### src/rtl/bcd_digit_accumulator.sv
// Serial BCD digit accumulator: builds the binary and packed-BCD value of an
// MSD-first digit stream and holds the result on a valid/ready output.
module bcd_digit_accumulator #(
  parameter int NUM_DIGITS = 4,
  parameter int BIN_W      = 14,
  parameter int CNT_W      = $clog2(NUM_DIGITS + 1)
) (
  input  logic                    clk,
  input  logic                    rst,
  input  logic [3:0]              bcd,
  input  logic                    bcd_valid,
  input  logic                    bcd_last,
  output logic                    bcd_ready,
  output logic [BIN_W-1:0]        bin_out,
  output logic [4*NUM_DIGITS-1:0] bcd_packed,
  output logic [CNT_W-1:0]        digit_count,
  output logic                    err,
  output logic                    out_valid,
  input  logic                    out_ready
);

  typedef enum logic {ACCUM = 1'b0, HOLD = 1'b1} state_t;

  state_t                  state_q, state_d;
  logic [BIN_W-1:0]        bin_q, bin_d;
  logic [4*NUM_DIGITS-1:0] pk_q, pk_d;
  logic [CNT_W-1:0]        cnt_q, cnt_d;
  logic                    err_q, err_d;

  // Horner step; BIN_W is sized so the product never wraps.
  function automatic logic [BIN_W-1:0] mac10(input logic [BIN_W-1:0] acc,
                                             input logic [3:0] digit);
    return acc * BIN_W'(10) + BIN_W'(digit);
  endfunction

  always_comb begin
    state_d = state_q;
    bin_d   = bin_q;
    pk_d    = pk_q;
    cnt_d   = cnt_q;
    err_d   = err_q;
    case (state_q)
      ACCUM: begin
        if (bcd_valid) begin
          if (bcd > 4'd9) begin
            err_d = 1'b1;
          end else if (cnt_q == CNT_W'(NUM_DIGITS)) begin
            err_d = 1'b1;
          end else begin
            bin_d = mac10(bin_q, bcd);
            pk_d  = {pk_q[4*NUM_DIGITS-5:0], bcd};
            cnt_d = cnt_q + CNT_W'(1);
          end
          if (bcd_last) state_d = HOLD;
        end
      end
      HOLD: begin
        if (out_ready) begin
          state_d = ACCUM;
          bin_d   = '0;
          pk_d    = '0;
          cnt_d   = '0;
          err_d   = 1'b0;
        end
      end
      default: state_d = ACCUM;
    endcase
  end

  always_ff @(posedge clk) begin
    if (rst) begin
      state_q <= ACCUM;
      bin_q   <= '0;
      pk_q    <= '0;
      cnt_q   <= '0;
      err_q   <= 1'b0;
    end else begin
      state_q <= state_d;
      bin_q   <= bin_d;
      pk_q    <= pk_d;
      cnt_q   <= cnt_d;
      err_q   <= err_d;
    end
  end

  assign bcd_ready   = (state_q == ACCUM);
  assign out_valid   = (state_q == HOLD);
  assign bin_out     = bin_q;
  assign bcd_packed  = pk_q;
  assign digit_count = cnt_q;
  assign err         = err_q;

endmodule

### config.mk
export PLATFORM = asap7
export DESIGN_NAME = bcd_digit_accumulator
export DESIGN_NICKNAME = d
export VERILOG_FILES = /design/src/rtl/bcd_digit_accumulator.sv
export SDC_FILE = /design/constraint.sdc
export NUM_CORES = 1
export LEC_CHECK = 0
export ABC_AREA = 0
export BUFFER_PORTS_ARGS = -buffer_cell BUFx2_ASAP7_75t_R
export CAP_MARGIN = 20
export CORE_MARGIN = 2.5
export CORE_UTILIZATION = 60
export CORNER = BC
export DETAILED_ROUTE_END_ITERATION = 8
export PLACE_DENSITY = 0.9
export SETUP_SLACK_MARGIN = 20.0
export SLEW_MARGIN = 20
export SYNTH_ARGS = -nofsm -noshare
export SYNTH_HDL_FRONTEND = slang
export SYNTH_SLANG_ARGS = --single-unit
### constraint.sdc
# times in ps, capacitances in fF
create_clock -name clk -period 710 [get_ports clk]
set_input_delay 71 -clock clk [delete_from_list [all_inputs] [get_ports clk]]
set_output_delay 71 -clock clk [all_outputs]
set_load 2 [all_outputs]
==> results of run 1 <==
-- final timing paths --
| path | start | endpoint | slack [ps] | cells after the start |
|---|---|---|---|---|
| worst max-delay path | bin_out[3] | bin_out[13] | 350 | 12 |
| worst min-delay path | rst | digit_count[0] | 46 | 2 |
| worst max register to register | bin_out[3] | bin_out[13] | 350 | 12 |
| worst min register to register | bcd_packed[13] | bcd_packed[13] | 49 | 2 |
-- layout make-up --
type                    instances  area share
clock buffers                   8      0.0177
inverters                      49      0.0483
multi-input cells             223       0.588
flip-flops and latches         34       0.223
well taps                      58      0.0381
repair buffers                 47      0.0847
-- synthesized netlist by cell type, types with 3 or more instances --
master,n
AND2x2_ASAP7_75t_R,39
AND3x1_ASAP7_75t_R,11
AND4x1_ASAP7_75t_R,4
AO21x1_ASAP7_75t_R,11
AO221x1_ASAP7_75t_R,3
BUFx2_ASAP7_75t_R,19
BUFx6f_ASAP7_75t_R,5
DFFHQNx1_ASAP7_75t_R,34
FAx1_ASAP7_75t_R,3
INVx1_ASAP7_75t_R,49
MAJx2_ASAP7_75t_R,5
NAND2x1_ASAP7_75t_R,11
NAND3x1_ASAP7_75t_R,3
NOR2x1_ASAP7_75t_R,12
OA211x2_ASAP7_75t_R,3
OA21x2_ASAP7_75t_R,9
OAI21x1_ASAP7_75t_R,5
OAI22x1_ASAP7_75t_R,27
OR2x2_ASAP7_75t_R,9
OR3x1_ASAP7_75t_R,17
XNOR2x2_ASAP7_75t_R,24
XOR2x2_ASAP7_75t_R,10
-- kinds of logic after synthesis --
kind of cell | share of synthesized area
AOI/OAI and AO/OA | 0.210
xor gates and xnor gates | 0.148
adders and majority gates | 0.0314
buffers and inverters | 0.110
DFF | 0.245
and+or+nand+nor | 0.256
-- power by group --
group          switching (mW)  total, mW  internal [mW]
combinational          0.0260     0.0552         0.0292
clock                  0.0245     0.0486         0.0241
sequential            0.00839     0.0844         0.0760
total                  0.0589      0.188          0.129
-- worst reg2reg max path, stage by stage (launching register included) --
cell                  delay, ps
DFFHQNx1_ASAP7_75t_R         74
XOR2x2_ASAP7_75t_R           43
AND2x2_ASAP7_75t_R           17
FAx1_ASAP7_75t_R             21
OR2x2_ASAP7_75t_R            27
OAI22x1_ASAP7_75t_R          11
AO32x1_ASAP7_75t_R           28
OR2x2_ASAP7_75t_R            21
AND4x1_ASAP7_75t_R           28
AND3x4_ASAP7_75t_R           24
AND4x1_ASAP7_75t_R           27
XNOR2x1_ASAP7_75t_R          17
AO21x2_ASAP7_75t_R           16
-- flip-flops by register name, summed over array words and instances, names as in the netlist --
| name | flops |
|---|---|
| err | 1 |
| bin_out | 14 |
| digit_count | 3 |
| bcd_packed | 15 |
| out_valid | 1 |
-- layer usage --
layer	up-vias	global-route usage
M7	-	0
M6	0	0
M5	0	0.0121
M4	32	0.0287
M3	140	0.115
M2	1515	0.0997
M1	1125	-
-- through the flow --
step	hold WS, ps	worst slack, ps
floorplan	46.3	375
global placement	48.0	354
detailed placement	48.2	351
CTS	45.5	351
global route	43.6	339
finish	45.8	350
==> out/qor.csv, run 1 <==
stage,metric,value,unit
status,outcome,completed,
setup_path,Critical Path RT,740,ps
setup_path,highest-delay cell along the critical path,DFFHQNx1_ASAP7_75t_R,
power,leakage power,29.6,nW
drt,number of vias per cell,6.71,
clock_network,CTS tree,done,
final_layout,"commonest non-fill, non-tap cell in the layout",BUFx2_ASAP7_75t_R,
sta,final-layout setup total negative slack,0,ps
synth,cell type with the largest total area after synthesis,DFFHQNx1_ASAP7_75t_R,
final_layout,total area of multi-input combinational cells,26.1,um2
clock_network,number of resized instances in the post-cts repair step,0,
drt,Routed wire per std cell,1.82,um
synth,cell types occupying the most area after synthesis,"DFFHQNx1_ASAP7_75t_R, OAI22x1_ASAP7_75t_R, XNOR2x2_ASAP7_75t_R",
sta,Worst slew margin,0.553,
clock_network,number of buffers inserted for hold repair after clock tree synthesis,0,
clock_network,CTS Sinks,34,
global_routing,gr ovfl total,0,
final_layout,utilization of the core after routing,0.695,
final_layout,sequential cell area in the final layout,9.91,um2
setup_path,CP cell instances,XOR2x2 -> AND2x2 -> FAx1 -> OR2x2 -> OAI22x1 -> AO32x1 -> OR2x2 -> AND4x1 -> AND3x4 -> AND4x1 -> XNOR2x1 -> AO21x2,
global_routing,via count of the first global-routing pass,2729,
final_layout,Final Cell Area,44.4,um2
final_layout,fillcell total,323,
synth,share of synthesized flip-flops with an asynchronous set or reset,0,
setup_path,category of the worst setup path capture point,flip-flop,
setup_path,Top delay family on crit path,simple AND/OR/NAND/NOR gates,
power,total power of the final layout,188,uW
sta,RSZ-0062 raised after global routing,false,
synth,gate count of the mapped netlist,332,
place,Post-Place Cells,411,
floorplan,number of rows in the core area,29,
power,VDD IR-drop max,1.13,mV
place,last weighted congestion value of the routability-driven placer,0.553,
sta,actual transition at the worst max-transition pin,143,ps
floorplan,total die area,175,um2
setup_path,sum of buffers and inverters on the critical path,0,
clock_network,clock tree buffer depth,2,
setup_path,Critical Path Fanout Max,12,
worst_hold_path,HP Class,in2reg,
final_layout,"top library cells by usage in the layout, fill and taps aside","BUFx2_ASAP7_75t_R, INVx1_ASAP7_75t_R, AND2x2_ASAP7_75t_R",
synth,Mapped Area,40.4,um2
final_layout,non-filler instance count after layout,419,
synth,Mapped Nets,344,
drt,total number of vias,2812,
floorplan,I/O Pins,45,
drt,wire length after detailed routing,762,um
drt,post-detailed-route DRC marker count,0,
synth,main flop type after synthesis,DFFHQNx1_ASAP7_75t_R,
synth,mean area per synthesized cell,0.122,um2
synth,share of Yosys cell area claimed by the top area cell type,0.245,
final_layout,Final Net Count,372,
global_routing,maximum number of pins on one net before global-route repair,32,
drt,initial DRC count,88,
drt,highest metal layer used by the detailed router,M5,
drt,routed wire length on M4,74,um
final_layout,Layout Area Growth over Synthesis,9.77,%
sta,final count of negative-setup-slack endpoints,0,
clock_network,clock latency on the worst-skew pair,38,ps
floorplan,Die Span X,13.2,um
sta,period utilization,0.507,
setup_path,endpoint arrival time on the critical path,390,ps
synth,fraction of the yosys area taken by sequential cells,0.245,
setup_path,category of the most critical setup path,reg2reg,
sta,f_max,2780,MHz
synth,flop and latch count out of synthesis,34,
synth,Syn. warnings,1,
clock_network,number of clock buffers inserted by TritonCTS,5,
global_routing,overall track demand over capacity in global routing,0.0532,
final_layout,ratio of cells with drive above 1 in the final layout,0.440,
synth,number of distinct library cells after synthesis,35,
clock_network,Setup Buffers After CTS,0,
sta,Tmin final,360,ps
drt,Final ANT Viol Nets,0,
final_layout,Antenna diodes,0,
drt,routed length on M3,408,um
setup_path,startpoint type of the worst setup path,flip-flop,
sta,setup skew after layout,3.13,ps
floorplan,initial core utilization,0.633,
clock_network,buffer cell driving the clock tree root,BUFx2_ASAP7_75t_R,
drt,total routed wire length on the M2 layer,259,um
setup_path,longest individual stage delay on the worst path,74,ps
place,Placement Cell Area,43.6,um2
power,cell area power density,4240,nW/um2
global_routing,global-route wire length before repair,1.26,mm
floorplan,die span in y,13.2,um
place,PortBufs,44,
sta,fin. max-slew vios,0,
place,HPWL after DPL,596,um
floorplan,core area,63.8,um2
flow_run,max capacitance violation total,0,
drt,detailed-router iteration count before antenna repair,3,
clock_network,H-Tree Depth,2,
clock_network,clock transition time at the flip-flop clock pins of the worst setup and hold paths,24,ps
sta,number of hold violations in the final report,0,
Power figures use the tool's default switching activity.
==> run 2: changes to the inputs <==
--- a/config.mk
+++ b/config.mk
@@ -9,10 +9,10 @@
 export BUFFER_PORTS_ARGS = -buffer_cell BUFx2_ASAP7_75t_R
 export CAP_MARGIN = 20
 export CORE_MARGIN = 2.5
-export CORE_UTILIZATION = 60
+export CORE_UTILIZATION = 58
 export CORNER = BC
 export DETAILED_ROUTE_END_ITERATION = 8
-export PLACE_DENSITY = 0.9
+export PLACE_DENSITY = 0.88
 export SETUP_SLACK_MARGIN = 20.0
 export SLEW_MARGIN = 20
 export SYNTH_ARGS = -nofsm -noshare
==> constraint.sdc (replaced) <==
# times in ps, capacitances in fF
create_clock -name clk -period 360 [get_ports clk]
set_input_delay 36 -clock clk [delete_from_list [all_inputs] [get_ports clk]]
set_output_delay 36 -clock clk [all_outputs]
set_load 2 [all_outputs]
==> out/qor.csv, run 2 (synthesis gave the netlist of run 1 again) <==
stage,metric,value,unit,change
floorplan,initial core utilization,0.604,,-0.0291
sta,actual transition at the worst max-transition pin,143,ps,+0.0387 ps
global_routing,gr ovfl total,0,,unchanged
power,leakage power,30.0,nW,+1.5%
drt,wire length after detailed routing,767,um,+0.66%
power,cell area power density,7900,nW/um2,+86%
sta,final-layout setup total negative slack,0,ps,unchanged
drt,Final ANT Viol Nets,0,,unchanged
power,VDD IR-drop max,2.28,mV,+100%
final_layout,"top library cells by usage in the layout, fill and taps aside","INVx1_ASAP7_75t_R, BUFx2_ASAP7_75t_R, AND2x2_ASAP7_75t_R",,
final_layout,ratio of cells with drive above 1 in the final layout,0.451,,+0.0104
setup_path,longest individual stage delay on the worst path,59,ps,-14 ps
floorplan,number of rows in the core area,30,,+3.4%
clock_network,CTS Sinks,34,,unchanged
setup_path,Critical Path Fanout Max,6,,-6
floorplan,Die Span X,13.4,um,+1.1%
place,HPWL after DPL,598,um,+0.44%
drt,post-detailed-route DRC marker count,0,,unchanged
setup_path,category of the most critical setup path,reg2reg,,
clock_network,CTS tree,done,,
clock_network,H-Tree Depth,2,,unchanged
floorplan,core area,66.9,um2,+4.8%
drt,initial DRC count,100,,+14%
clock_network,number of clock buffers inserted by TritonCTS,5,,unchanged
sta,setup skew after layout,2.98,ps,-0.155 ps
setup_path,endpoint arrival time on the critical path,357,ps,-33 ps
final_layout,Layout Area Growth over Synthesis,9.95,%,
final_layout,Final Net Count,378,,+1.6%
sta,f_max,3070,MHz,+11%
clock_network,clock latency on the worst-skew pair,38,ps,about the same
sta,fin. max-slew vios,0,,unchanged
sta,Tmin final,325,ps,-34.5 ps
clock_network,clock tree buffer depth,2,,unchanged
setup_path,CP cell instances,NOR2x1 -> AND2x2 -> FAx1 -> OR2x2 -> OAI22x1 -> AO32x1 -> NAND2x1 -> AND4x1 -> AND3x4 -> AND4x1 -> XNOR2x1 -> AO21x2,,
final_layout,max FFs per register,15,,unchanged
setup_path,sum of buffers and inverters on the critical path,0,,unchanged
setup_path,Top delay family on crit path,simple AND/OR/NAND/NOR gates,,
setup_path,highest-delay cell along the critical path,DFFHQNx1_ASAP7_75t_R,,
floorplan,total die area,178,um2,+2.1%
final_layout,Antenna diodes,0,,unchanged
clock_network,Setup Buffers After CTS,0,,unchanged
global_routing,via count of the first global-routing pass,2655,,-2.7%
sta,post-route setup slack,34.7,ps,-316 ps
place,post-place setup slack,24.5,ps,-327 ps
flow_run,max capacitance violation total,0,,unchanged
sta,RSZ-0062 raised after global routing,false,,
global_routing,global-route wire length before repair,1.27,mm,+0.71%
floorplan,die span in y,13.4,um,+1.1%
sta,final hold slack,10.2,ps,-35.6 ps
drt,number of vias per cell,6.60,,-1.6%
clock_network,clock transition time at the flip-flop clock pins of the worst setup and hold paths,24,ps,about the same
worst_hold_path,HP Class,in2reg,,
global_routing,maximum number of pins on one net before global-route repair,32,,unchanged
drt,total number of vias,2812,,unchanged
setup_path,start point of the critical path,bin_out[2],,
setup_path,startpoint type of the worst setup path,flip-flop,,
setup_path,library cell appearing most often on the critical path,AND4x1_ASAP7_75t_R,,
sta,Worst slew margin,0.553,,about the same
global_routing,overall track demand over capacity in global routing,0.0534,,+0.000238
status,outcome,completed,,
clock_network,buffer cell driving the clock tree root,BUFx2_ASAP7_75t_R,,
setup_path,origin of the critical flop-to-flop path,bin_out[2],,
sta,period utilization,0.904,,+0.397
place,PortBufs,44,,unchanged
floorplan,I/O Pins,45,,unchanged
sta,number of hold violations in the final report,0,,unchanged
sta,final count of negative-setup-slack endpoints,0,,unchanged
place,last weighted congestion value of the routability-driven placer,0.556,,+0.60%
setup_path,category of the worst setup path capture point,flip-flop,,
setup_path,Critical Path RT,392,ps,-348 ps
clock_network,number of buffers inserted for hold repair after clock tree synthesis,0,,unchanged
worst_hold_path,launch instance of the worst min-delay path,rst,,
drt,Routed wire per std cell,1.80,um,-1.0%
drt,detailed-router iteration count before antenna repair,4,,+1
-- run 2: cell types whose count changed in the layout (fill, tap and decap cells not counted), sizes merged --
cell | previous run | this run
BUF | 55 | 59
INV | 49 | 50
-- run 2: metal layers --
metal	part of all wire	track usage	routed length (um)	vias up
M1	-	-	-	1135
M2	0.33	0.101	250	1502
M3	0.51	0.110	395	144
M4	0.13	0.0324	97	31
M5	0.030	0.0156	23	0
M6	0	0	0	0
M7	0	0	0	-
-- run 2: final cells by class --
type / instances / area [um2]
flip-flops and latches: 34 / 9.93
multi-input cells: 223 / 26.1
clock inverters: 1 / 0.0729
well taps: 60 / 1.75
fillers: 348 / 22.5
clock buffers: 6 / 0.481
inverters: 49 / 2.14
repair buffers: 53 / 3.99
-- run 2: path summary, 6_finish.rpt --
path	endpoint	slack, ps	cells past startpoint
setup / recovery	bin_out[13]	35	12
hold / removal	digit_count[0]	10	2
setup reg to reg	bin_out[13]	35	12
hold reg to reg	bcd_packed[15]	49	2
-- run 2: where the power goes --
| group | total (mW) | leakage [nW] | switching [mW] | internal, mW |
|---|---|---|---|---|
| Combinational | 0.114 | 24.0 | 0.0579 | 0.0564 |
| Clock | 0.0769 | 0.353 | 0.0500 | 0.0270 |
| Sequential | 0.160 | 5.63 | 0.0101 | 0.150 |
| Total | 0.351 | 30.0 | 0.118 | 0.233 |
-- run 2: metrics by stage --
stage / area, um2 / util / instances / power, mW
global placement: 43.9 / 0.656 / 419 / 0.279
finish: 44.5 / 0.664 / 426 / 0.351
CTS: 44.5 / 0.664 / 426 / 0.351
global route: 44.5 / 0.664 / 426 / 0.361
detailed placement: 43.9 / 0.656 / 419 / 0.280
floorplan: 40.4 / - / 332 / 0.268
-- run 2: what timing repair did --
item	CTS	global route
endpoints found under the setup margin	0	2
resized for setup	0	1
hold endpoints to repair	0	0
==> run 3: changes to the inputs <==
--- a/config.mk
+++ b/config.mk
@@ -9,11 +9,12 @@
 export BUFFER_PORTS_ARGS = -buffer_cell BUFx2_ASAP7_75t_R
 export CAP_MARGIN = 20
 export CORE_MARGIN = 2.5
-export CORE_UTILIZATION = 58
+export CORE_UTILIZATION = 40
 export CORNER = BC
 export DETAILED_ROUTE_END_ITERATION = 8
-export PLACE_DENSITY = 0.88
+export PLACE_DENSITY = 0.67
 export SETUP_SLACK_MARGIN = 20.0
+export SKIP_LAST_GASP = 1
 export SLEW_MARGIN = 20
 export SYNTH_ARGS = -nofsm -noshare
 export SYNTH_HDL_FRONTEND = slang
==> constraint.sdc (replaced) <==
# times in ps, capacitances in fF
create_clock -name clk -period 340 [get_ports clk]
set_input_delay 34 -clock clk [delete_from_list [all_inputs] [get_ports clk]]
set_output_delay 34 -clock clk [all_outputs]
set_load 2 [all_outputs]
==> out/qor.csv, run 3 (synthesis gave the netlist of run 1 again) <==
stage,metric,value,unit,change
status,outcome,completed,,
setup_path,category of the most critical setup path,reg2reg,,
flow_run,max capacitance violation total,0,,unchanged
power,part of the power in combinational logic,0.329,,+0.004
drt,Final ANT Viol Nets,0,,unchanged
global_routing,gr ovfl total,0,,unchanged
drt,initial DRC count,57,,-43%
drt,total number of vias,2742,,-2.5%
sta,RSZ-0062 raised after global routing,false,,
sta,number of hold violations in the final report,0,,unchanged
setup_path,category of the worst setup path capture point,flip-flop,,
setup_path,highest-delay cell along the critical path,DFFHQNx2_ASAP7_75t_R,,
floorplan,I/O Pins,45,,unchanged
drt,post-detailed-route DRC marker count,0,,unchanged
sta,f_max,3250,MHz,+5.7%
clock_network,clock tree buffer depth,2,,unchanged
power,leakage power,30.6,nW,+1.9%
final_layout,"commonest non-fill, non-tap cell in the layout",BUFx2_ASAP7_75t_R,,
sta,final hold slack,9.13,ps,-1.05 ps
floorplan,number of rows in the core area,36,,+20%
floorplan,die span in y,15.1,um,+13%
sta,period utilization,0.905,,+0.00189
floorplan,core area,97.1,um2,+45%
final_layout,Layout Area Growth over Synthesis,11.8,%,
worst_hold_path,launch instance of the worst min-delay path,rst,,
worst_hold_path,number of cells on the worst hold path,2,,unchanged
sta,actual transition at the worst max-transition pin,144,ps,+1.18 ps
power,Switching Power,123,uW,+4.1%
sta,Tmin final,308,ps,-17.4 ps
clock_network,buffer cell driving the clock tree root,BUFx2_ASAP7_75t_R,,
setup_path,Critical Path Fanout Max,6,,unchanged
worst_hold_path,worst-case hold path end point,digit_count[0],,
drt,number of vias per cell,6.20,,-6.0%
setup_path,Reg2Reg Depth,12,,unchanged
drt,wire length after detailed routing,782,um,+2.0%
place,HPWL after DPL,614,um,+2.6%
sta,Worst slew margin,0.550,,-0.00368
sta,final-layout setup total negative slack,0,ps,unchanged
power,Cell Int Power,248,uW,+6.4%
clock_network,H-Tree Depth,2,,unchanged
power,cell area power density,8210,nW/um2,+4.0%
final_layout,max FFs per register,15,,unchanged
clock_network,CTS Sinks,34,,unchanged
place,last weighted congestion value of the routability-driven placer,0.553,,-0.50%
floorplan,total die area,227,um2,+27%
setup_path,RR Endpoint,bin_out[13],,
global_routing,maximum number of pins on one net before global-route repair,32,,unchanged
setup_path,origin of the critical flop-to-flop path,bin_out[0],,
final_layout,"top library cells by usage in the layout, fill and taps aside","BUFx2_ASAP7_75t_R, INVx1_ASAP7_75t_R, AND2x2_ASAP7_75t_R",,
worst_hold_path,HP Class,in2reg,,
global_routing,overall track demand over capacity in global routing,0.0421,,-0.0113
clock_network,clock transition time at the flip-flop clock pins of the worst setup and hold paths,24,ps,about the same
floorplan,initial core utilization,0.417,,-0.188
place,PortBufs,44,,unchanged
clock_network,CTS tree,done,,
drt,Routed wire per std cell,1.77,um,-1.7%
global_routing,global-route wire length before repair,1.28,mm,+0.63%
sta,fin. max-slew vios,0,,unchanged
setup_path,CP cell instances,INVx2 -> NAND2x1 -> FAx1 -> AND2x2 -> AO221x1 -> AND3x4 -> AND2x4 -> AND4x1 -> AND3x4 -> AND4x1 -> XNOR2x1 -> AO21x2,,
setup_path,startpoint type of the worst setup path,flip-flop,,
setup_path,longest individual stage delay on the worst path,57,ps,-3 ps
final_layout,Final Net Count,381,,+0.79%
power,clock share of power,0.214,,-0.005
setup_path,Critical Path RT,371,ps,-21 ps
setup_path,Register-to-Register Setup Slack,32,ps,-3 ps
sta,final count of negative-setup-slack endpoints,0,,unchanged
clock_network,clock latency on the worst-skew pair,37,ps,about the same
power,fraction of power consumed by sequential logic,0.457,,about the same
final_layout,Antenna diodes,0,,unchanged
global_routing,via count of the first global-routing pass,2632,,-0.87%
final_layout,ratio of cells with drive above 1 in the final layout,0.462,,+0.0113
power,switching share of power,0.331,,-0.00487
floorplan,Die Span X,15.1,um,+13%
setup_path,endpoint arrival time on the critical path,338,ps,-18 ps
power,VDD IR-drop max,2.02,mV,-12%
clock_network,number of clock buffers inserted by TritonCTS,5,,unchanged
sta,setup skew after layout,3.24,ps,+0.261 ps
drt,detailed-router iteration count before antenna repair,2,,-2
[run 3: cell types whose count changed in the layout (fill, tap and decap cells not counted), sizes merged]
cell,delta
BUF,+4
[run 3: power groups by stage]
stage          sequential (mW)  clock, mW  combinational [mW]
2_1_floorplan            0.170          0               0.113
3_3_place_gp             0.176          0               0.122
3_5_place_dp             0.176          0               0.123
4_1_cts                  0.170     0.0811               0.123
5_1_grt                  0.170     0.0854               0.128
6_report                 0.170     0.0796               0.122
[run 3: worst max-delay path by stage]
stage	from	to
after floorplan	bin_out[1]	bin_out[13]
after global placement	bin_out[0]	bin_out[13]
after detailed placement	bin_out[0]	bin_out[13]
after CTS	bin_out[0]	bin_out[13]
after global routing	bin_out[0]	bin_out[13]
final	bin_out[0]	bin_out[13]
[run 3: repair_timing]
item	in CTS	in global routing
hold buffers	0	0
setup buffers	0	0
gates resized for setup	0	3
setup endpoints to repair	0	2
[run 3: routing by layer]
metal,global-route usage,vias to the layer above,wire (um),share of wire
M4,0.0299,19,93,0.12
M6,0,0,0,0
M2,0.0892,1481,313,0.40
M1,-,1142,-,-
M7,0,-,0,0
M5,0.0104,0,21,0.027
M3,0.0771,100,352,0.45
[run 3: metrics by stage]
| step | power, mW | instance area, um2 | utilization | worst slack (ps) | cells |
|---|---|---|---|---|---|
| floorplan | 0.284 | 40.5 | - | 11.8 | 332 |
| global placement | 0.298 | 44.6 | 0.459 | 28.2 | 434 |
| detailed placement | 0.299 | 44.6 | 0.459 | 23.4 | 434 |
| CTS | 0.374 | 45.2 | 0.465 | 25.6 | 442 |
| global route | 0.384 | 45.2 | 0.465 | 20.8 | 442 |
| finish | 0.371 | 45.2 | 0.465 | 32.1 | 442 |
[run 3: area by class of cell]
type / count / area (um2)
multi-input cells: 223 / 26.2
clock inverters: 1 / 0.0729
well taps: 72 / 2.10
clock buffers: 7 / 0.510
fillers: 523 / 51.9
repair buffers: 56 / 4.26
flip-flops and latches: 34 / 9.94
inverters: 49 / 2.16
[run 3: worst max-delay path, delay by kind of cell (launching register included)]
family / cells / cell delay (ps)
AND/OR/NAND/NOR: 7 / 146
flip-flops: 1 / 57
AO/OA/AOI/OAI: 2 / 39
adder cells (fa/ha/maj): 1 / 28
XOR/XNOR: 1 / 17
buffers and inverters: 1 / 13
